## config.mk

```make
export PLATFORM = ihp-sg13g2
export DESIGN_NAME = instr_sequencer
export DESIGN_NICKNAME = d
export VERILOG_FILES = /design/src/rtl/my_pkg.sv /design/src/rtl/instr_sequencer.sv
export SDC_FILE = /design/constraint.sdc
export NUM_CORES = 1
export LEC_CHECK = 0
export BUFFER_PORTS_ARGS = -buffer_cell sg13g2_buf_1
export CORE_AREA = 24 24 107 110
export DETAILED_ROUTE_END_ITERATION = 8
export DIE_AREA = 0 0 131 134
export PLACE_DENSITY_LB_ADDON = 0.2
export SYNTH_ARGS = -nofsm -noshare
export SYNTH_HDL_FRONTEND = slang
export SYNTH_SLANG_ARGS = --single-unit
```

## constraint.sdc

```tcl
create_clock -name clk -period 1.06 [get_ports clk]
set_input_delay 0 -clock clk [delete_from_list [all_inputs] [get_ports clk]]
set_output_delay 0 -clock clk [all_outputs]
set_load 0.02 [all_outputs]
```

## src/rtl/my_pkg.sv

```systemverilog
// Shared definitions for the layer instruction path.
//   INSTRUCTION_LENGTH / OPCODE_LENGTH / ADDR_LENGTH : instruction word layout,
//     opcode sits directly above the address field.
//   OP_LOAD / OP_STOP : opcodes the sequencer reacts to.
//   seq_state_t       : instr_sequencer FSM states.
package my_pkg;

  localparam int INSTRUCTION_LENGTH = 24;
  localparam int OPCODE_LENGTH      = 3;
  localparam int ADDR_LENGTH        = 16;

  localparam logic [OPCODE_LENGTH-1:0] OP_LOAD = 3'b010;
  localparam logic [OPCODE_LENGTH-1:0] OP_STOP = 3'b111;

  typedef enum logic [1:0] {
    IDLE,
    PRIME,
    RUN
  } seq_state_t;

  function automatic logic [OPCODE_LENGTH-1:0] get_opcode(
    input logic [INSTRUCTION_LENGTH-1:0] word
  );
    return word[ADDR_LENGTH +: OPCODE_LENGTH];
  endfunction

endpackage

```

## src/rtl/instr_sequencer.sv

```systemverilog
// instr_sequencer: fetches a layer program from a synchronous instruction
// memory and issues one instruction per cycle to the decoder.
//   clk, rst_n     : clock, asynchronous active-low reset
//   start, base_pc : begin a layer at base_pc (only honoured while idle)
//   imem_en        : memory read enable (memory holds rdata while low)
//   imem_addr      : read address, always the pc register
//   imem_rdata     : read data, one cycle after an enabled read
//   load_busy      : load unit cannot take a load this cycle
//   instruction    : registered instruction to the decoder, zero = NOP
//   layer_done     : pulse aligned with the issued stop instruction
//   busy           : sequencer is not idle
//   overrun        : sticky, program ran past the last address without stop
module instr_sequencer
  import my_pkg::*;
#(
  parameter  int PROG_DEPTH = 256,
  localparam int PC_WIDTH   = $clog2(PROG_DEPTH)
) (
  input  logic                          clk,
  input  logic                          rst_n,
  input  logic                          start,
  input  logic [PC_WIDTH-1:0]           base_pc,
  output logic                          imem_en,
  output logic [PC_WIDTH-1:0]           imem_addr,
  input  logic [INSTRUCTION_LENGTH-1:0] imem_rdata,
  input  logic                          load_busy,
  output logic [INSTRUCTION_LENGTH-1:0] instruction,
  output logic                          layer_done,
  output logic                          busy,
  output logic                          overrun
);

  localparam logic [PC_WIDTH-1:0] LAST_PC = PC_WIDTH'(PROG_DEPTH - 1);

  seq_state_t                    state_q, state_d;
  logic [PC_WIDTH-1:0]           pc_q, pc_d;
  // Set when the word now (or next) in imem_rdata was read from LAST_PC.
  // pc itself parks at LAST_PC instead of wrapping.
  logic                          at_end_q, at_end_d;
  logic [INSTRUCTION_LENGTH-1:0] instruction_q, instruction_d;
  logic                          layer_done_q, layer_done_d;
  logic                          overrun_q, overrun_d;
  logic [OPCODE_LENGTH-1:0]      opcode;

  assign opcode = get_opcode(imem_rdata);

  always_comb begin
    state_d       = state_q;
    pc_d          = pc_q;
    at_end_d      = at_end_q;
    instruction_d = '0;
    layer_done_d  = 1'b0;
    overrun_d     = overrun_q;
    imem_en       = 1'b0;

    case (state_q)
      IDLE: begin
        if (start) begin
          pc_d      = base_pc;
          at_end_d  = 1'b0;
          overrun_d = 1'b0;
          state_d   = PRIME;
        end
      end

      PRIME: begin
        imem_en = 1'b1;
        if (pc_q == LAST_PC) at_end_d = 1'b1;
        else                 pc_d     = pc_q + PC_WIDTH'(1);
        state_d = RUN;
      end

      RUN: begin
        if (opcode == OP_LOAD && load_busy) begin
          // Stall: NOP out, memory holds the load word for re-evaluation.
          instruction_d = '0;
        end else if (opcode == OP_STOP) begin
          instruction_d = imem_rdata;
          layer_done_d  = 1'b1;
          state_d       = IDLE;
        end else if (at_end_q) begin
          instruction_d = imem_rdata;
          overrun_d     = 1'b1;
          state_d       = IDLE;
        end else begin
          instruction_d = imem_rdata;
          imem_en       = 1'b1;
          if (pc_q == LAST_PC) at_end_d = 1'b1;
          else                 pc_d     = pc_q + PC_WIDTH'(1);
        end
      end

      default: state_d = IDLE;
    endcase
  end

  always_ff @(posedge clk or negedge rst_n) begin
    if (!rst_n) begin
      state_q       <= IDLE;
      pc_q          <= '0;
      at_end_q      <= 1'b0;
      instruction_q <= '0;
      layer_done_q  <= 1'b0;
      overrun_q     <= 1'b0;
    end else begin
      state_q       <= state_d;
      pc_q          <= pc_d;
      at_end_q      <= at_end_d;
      instruction_q <= instruction_d;
      layer_done_q  <= layer_done_d;
      overrun_q     <= overrun_d;
    end
  end

  assign imem_addr   = pc_q;
  assign instruction = instruction_q;
  assign layer_done  = layer_done_q;
  assign overrun     = overrun_q;
  assign busy        = (state_q != IDLE);

endmodule
```

==> metrics, run 1 <==
Setup CP Type=in -> reg; Core ar.=0.00687 mm^2; number of global-route vias before repair=1607; xor-xnor portion of the synthesized cell area=0.00991; CP arrival=1070 ps; post-synthesis sequential area ratio=0.619; drt total wl=7100 um; placed cell areas=0.00364 mm^2; Clock Path Buffers=2; count of input and output buffers=71; io pins=72; ANT nets after route=0; DR WL/cell=25.0 um; height of the die=134 um; TritonCTS clock tree=done; crit-path cells=dlygate4sd3_1 -> buf_1 -> nor2b_2 -> a21oi_2 -> buf_8 -> nand2_2 -> buf_4 -> a221oi_1; final-stage net count=319; synthesized area=0.00293 mm^2; Vias=1515; largest net degree at the start of global routing=9; Initial Util=0.427; HP Class=in -> reg; crit path max fanout=8; minimum clock period=992 ps; final instance area=0.00426 mm^2; first-pass GRT wire length=10800 um; Setup violations, final=0; CTS buffer count=9; CP Launch Type=primary input; Net Count, Synth=188; Final Max Slew Viols=0; cells after synthesis=152; global placement routability congestion=0.557; final antenna diode count=0; Final Cycle Share=0.936; fmax=1.01 GHz; Finished Layout Cells=284; largest family of logic cells by synthesized area=simple AND/OR/NAND/NOR gates; Hold WS=36.8 ps; critical path capture point type=flop; DRC errors left=0; Synth warnings=1; hpwl dp=5280 um; CTS H-tree depth=3; DR vias/cell=5.33; LEAKAGE=194 nW; root buf cell=buf_4; measured slew at the worst slew-check pin=219 ps; flop and latch count out of synthesis=37; post-route clock skew=4.07 ps; DR iter-0 viols=100; simple-gate share of the synthesized area=0.210; status=finished, final reports clean; Tapcells=0; final hold violation count=0; initial antenna violation count=0; post-synthesis compound-gate area fraction=0.118; syn_area_per_cell=19.3 um^2; clock slew at reported path FFs=40 ps; Crit path largest cell delay=360 ps; dpl cells=243; Total GRT Usage=0.0566; drt first pass iters=4; IR drop worst, VDD=0.0188 V; Core Rows=22; Worst Path Required=1140 ps; post-synthesis mux area share=0.00619; share of layout cells above drive strength 1=0.0845; Clock Sinks=37; Die ar.=0.0176 mm^2; area delta synth->final=45.4%; Total Power=5.06 mW; Die Span X=131 um; GRT overflow=0; slowest CP cell=dlygate4sd3_1; Unique masters post-synth=26; max-fanout violation count=0; clock latency on the worst-skew pair=220 ps; Max-Cap Viols=0; power density over cell area=1190 mW/mm^2; Max transition margin=0.913
[cells by family after synthesis]
kind of cell	Yosys count
AOI/OAI and AO/OA	29
xor gates and xnor gates	2
buffers and inverters	15
DFF	37
muxes	1
and+or+nand+nor	68
[routing by layer]
metal	routed length [um]	global-route usage
Metal5	0	0
Metal4	55	0
Metal2	3850	0.145
Metal3	3190	0.0886
[cell usage in the layout (no fill, tap or decap), types with 2 or more instances in the layout]
cell type and n:
a21o_1 2, a21oi_1 5, a21oi_2 2, a221oi_1 12, and2_1 30, and4_1 2, buf_1 95, buf_4 10
buf_8 4, dfrbpq_1 35, dfrbpq_2 2, dlygate4sd3_1 26, inv_1 11, nand2_1 5, nand3_1 3, nand4_1 4
nor2_1 14, nor2b_2 2, nor3_1 4, o21ai_1 6
[report_power, final]
group / switching, mW / internal, mW
combinational: 1.03 / 0.822
clock: 0.308 / 0.319
sequential: 0.125 / 2.45
[cells in the mapped netlist (all sizes together)]
| master | count | area share |
|---|---|---|
| a21o | 3 | 0.013 |
| a21oi | 7 | 0.024 |
| a221oi | 12 | 0.059 |
| a22oi | 1 | 0.0037 |
| and2 | 30 | 0.093 |
| and3 | 1 | 0.0043 |
| and4 | 2 | 0.0099 |
| buf | 7 | 0.022 |
| dfrbpq | 37 | 0.62 |
| inv | 8 | 0.015 |
| mux2 | 1 | 0.0062 |
| nand2 | 6 | 0.016 |
| nand2b | 1 | 0.0050 |
| nand3 | 3 | 0.0093 |
| nand3b | 1 | 0.0043 |
| nand4 | 4 | 0.015 |
| nor2 | 14 | 0.035 |
| nor2b | 2 | 0.0062 |
| nor3 | 4 | 0.012 |
| o21ai | 6 | 0.019 |
| xnor2 | 1 | 0.0050 |
| xor2 | 1 | 0.0050 |
[flip-flops by register name, indices dropped and copies added (netlist names)]
register / cells
instruction: 24
imem_addr: 8
state_q: 2
at_end_q: 1
layer_done: 1
overrun: 1
[timing repair]
action,in CTS,in global routing
hold buffers,26,0
endpoints found under the hold margin,27,0
setup buffers,1,2
gates cloned,0,0
setup endpoints to repair,1,14
pin swaps,0,3
resized for setup,1,6
[critical path, delay by kind of cell]
kind,cells,cell delay (ps)
AOI/OAI and AO/OA,2,240
buffers and inverters,4,670
and+or+nand+nor,2,160
[cell type report]
type                            instances  area [um^2]
Multi-Input combinational cell        100         1020
Timing Repair Buffer                  127         1230
Inverter                                8         43.5
Clock inverter                          3         16.3
Fill cell                             342         2600
Sequential cell                        37         1820
Clock buffer                            9          131
[through the flow]
| stage | setup WS, ps | utilization | TNS [ps] |
|---|---|---|---|
| 2_1_floorplan | 49.3 | - | 0 |
| 3_5_place_dp | 50.0 | 0.530 | 0 |
| 5_1_grt | -3.94 | 0.621 | -3.94 |
| 3_3_place_gp | 54.7 | 0.530 | 0 |
| 6_report | 67.7 | 0.621 | 0 |
| 4_1_cts | 7.12 | 0.616 | 0 |
[final timing paths]
kind	start	to	slack, ps	cells after the start
min in group asynchronous	rst_n	state_q[1]$_DFFE_PN0P_	220	2
max in group asynchronous	rst_n	instruction[18]$_DFF_PN0_	680	2
setup reg to reg	state_q[1]$_DFFE_PN0P_	imem_addr[4]$_DFFE_PN0P_	80	6
hold reg to reg	overrun$_DFFE_PN0P_	overrun$_DFFE_PN0P_	290	2
hold / removal	base_pc[4]	imem_addr[4]$_DFFE_PN0P_	40	3
setup / recovery	imem_rdata[17]	imem_addr[5]$_DFFE_PN0P_	70	8
Power figures use the tool's default switching activity.
==> run 2: changes to the inputs <==
--- a/config.mk
+++ b/config.mk
@@ -6,9 +6,10 @@
 export NUM_CORES = 1
 export LEC_CHECK = 0
 export BUFFER_PORTS_ARGS = -buffer_cell sg13g2_buf_1
-export CORE_AREA = 24 24 107 110
+export CAP_MARGIN = 20
+export CORE_AREA = 18 18 101 104
 export DETAILED_ROUTE_END_ITERATION = 8
-export DIE_AREA = 0 0 131 134
+export DIE_AREA = 0 0 119 122
 export PLACE_DENSITY_LB_ADDON = 0.2
 export SYNTH_ARGS = -nofsm -noshare
 export SYNTH_HDL_FRONTEND = slang
==> run 2 against run 1 <==
  * Largest power group unchanged
  * Utilization down 0.87 points
  * Sequential cell count unchanged
  * Worst setup slack better by 37 ps
  * Non-clock buffer count down 2
  * Critical endpoint is now instruction[4]$_DFF_PN0_
==> metrics, run 2 (synthesis gave the netlist of run 1 again) <==
P_int=3.47 mW (-3.4%); Final Cycle Share=0.901 (-0.0350); reg-to-reg startpoint=state_q[0]$_DFFE_PN0P_; post-route clock skew=4.53 ps (+0.460 ps); slowest CP cell=dfrbpq_1; Initial Util=0.427 (unchanged); Tapcells=0 (unchanged); Core Rows=22 (unchanged); CP arrival=1060 ps (about the same); Top delay family on crit path=buffers and inverters; sw power=1.44 mW (-1.7%); critical path depth=5 (-3); Die Span X=119 um (-9.2%); DR vias/cell=5.30 (-0.62%); CP Buf/Inv Count=2 (-2); DRC errors left=0 (unchanged); Max transition margin=0.907 (-0.00536); Final Max Slew Viols=0 (unchanged); crit path max fanout=7 (-1); share of layout cells above drive strength 1=0.0816 (-0.00295); measured slew at the worst slew-check pin=232 ps (+13.4 ps); GRT overflow=0 (unchanged); fmax=1.05 GHz (+3.9%); hold path startpoint=base_pc[4]; initial antenna violation count=0 (unchanged); CTS buffer count=9 (unchanged); Worst Path Required=1170 ps (+30 ps); largest net degree at the start of global routing=9 (unchanged); TritonCTS clock tree=done; sequential share of power=0.527 (+0.017); drt first pass iters=4 (unchanged); combinational power share=0.345 (-0.021); number of fill cells in the layout=362 (+5.8%); end of the worst register-to-register path=instruction[4]$_DFF_PN0_; Net Sw Frac=0.293 (+0.00376); count of input and output buffers=71 (unchanged); ANT nets after route=0 (unchanged); worst setup path startpoint=state_q[0]$_DFFE_PN0P_; CP Launch Type=flop; FF-to-FF path depth=5 (-1); Max-Cap Viols=0 (unchanged); Vias=1495 (-1.3%); most frequent cells in the layout=91 x buf_1, 36 x dfrbpq_1, 30 x and2_1, 26 x dlygate4sd3_1, 14 x nor2_1; setup TNS=0 ps (unchanged); CTS H-tree depth=3 (unchanged); area delta synth->final=43.4%; power density over cell area=1170 mW/mm^2 (-1.5%); unrepaired setup endpoints after global routing=no; io pins=72 (unchanged); HP Class=in -> reg; IR drop worst, VDD=0.00684 V (-64%); first-pass GRT wire length=10600 um (-1.8%); clock power share=0.129 (+0.005); max reg flops=24 (unchanged); LEAKAGE=193 nW (-0.12%); Total GRT Usage=0.0688 (+0.0122); reg2reg setup slack=100 ps (+20 ps); minimum clock period=955 ps (-37.1 ps); critical path capture point type=flop; Die ar.=0.0145 mm^2 (-17%); Core ar.=0.00687 mm^2 (unchanged); CP endpoint=instruction[4]$_DFF_PN0_; DR WL/cell=24.0 um (-4.0%); final hold violation count=0 (unchanged); Crit path largest cell delay=210 ps (-150 ps); status=finished, final reports clean; final-stage net count=317 (-0.63%); number of global-route vias before repair=1568 (-2.4%); root buf cell=buf_4; Clock Sinks=37 (unchanged); commonest non-fill, non-tap cell in the layout=buf_1; fin util=0.612 (-0.00872); final antenna diode count=0 (unchanged); height of the die=122 um (-9.0%); hpwl dp=4950 um (-6.3%); Clock Path Buffers=2 (unchanged); max-fanout violation count=0 (unchanged); crit-path cells=nand2b_2 -> a21oi_2 -> buf_2 -> buf_1 -> and2_1; clock slew at reported path FFs=40 ps (about the same); Setup violations, final=0 (unchanged); drt total wl=6770 um (-4.6%); DR iter-0 viols=56 (-44%); clock latency on the worst-skew pair=220 ps (about the same); Setup CP Type=reg -> reg; global placement routability congestion=0.505 (-9.4%)
run 2: cell types whose count changed in the layout (fill, tap and decap cells not counted), sizes merged:
cell  delta
buf      -2
run 2: power by group through the flow:
stage / Combinational [mW] / Clock (mW) / Sequential, mW
after floorplan: 0.795 / 0 / 2.82
after global placement: 1.60 / 0 / 2.60
after detailed placement: 1.61 / 0 / 2.60
after CTS: 1.67 / 0.650 / 2.58
after global routing: 1.89 / 0.715 / 2.62
final: 1.69 / 0.631 / 2.59
run 2: worst min-delay path by stage:
stage                                            to  slack, ps  cells past startpoint
after floorplan                at_end_q$_DFFE_PN0P_         80                      1
after global placement    instruction[12]$_DFF_PN0_        150                      2
after detailed placement   instruction[3]$_DFF_PN0_        150                      2
after CTS                  imem_addr[6]$_DFFE_PN0P_          6                      3
after global routing       imem_addr[5]$_DFFE_PN0P_         20                      3
final                      imem_addr[4]$_DFFE_PN0P_         20                      3
run 2: what timing repair did:
action / in CTS / in global routing
setup endpoints to repair: 0 / 21
setup buffers: 0 / 3
hold buffers: 26 / 0
gates resized for setup: 0 / 5
hold endpoints to repair: 27 / 0
run 2: worst register-to-register path: cells and delay by family (launching register included):
kind | cells | stage delay, ps
buffers and inverters | 2 | 280
and+or+nand+nor | 2 | 250
DFF | 1 | 210
AOI/OAI and AO/OA | 1 | 100
run 2: routing by layer:
layer,track usage,wire length (um),part of all wire,up-vias
Metal5,0,0,0,-
Metal4,0,95,0.014,0
Metal3,0.103,3000,0.44,17
Metal2,0.183,3670,0.54,654
Metal1,-,-,-,824
run 2: layout make-up:
class	count	area [um^2]	share of cell area
clock buffer	9	131	0.0311
clock inverter	3	16.3	0.00389
inverter	8	43.5	0.0104
multi-input combinational	100	1010	0.241
sequential	37	1810	0.432
timing repair buffer	125	1180	0.282
run 2: stage by stage:
stage	hold slack, ps	area (um^2)	total power, mW	worst slack [ps]	cells
5_1_grt	17.8	4200	5.22	1.93	282
2_1_floorplan	83.6	2930	3.62	49.3	152
3_3_place_gp	145	3600	4.20	87.2	241
6_report	23.4	4200	4.91	105	282
4_1_cts	5.98	4170	4.90	39.4	279
3_5_place_dp	146	3600	4.21	65.8	241
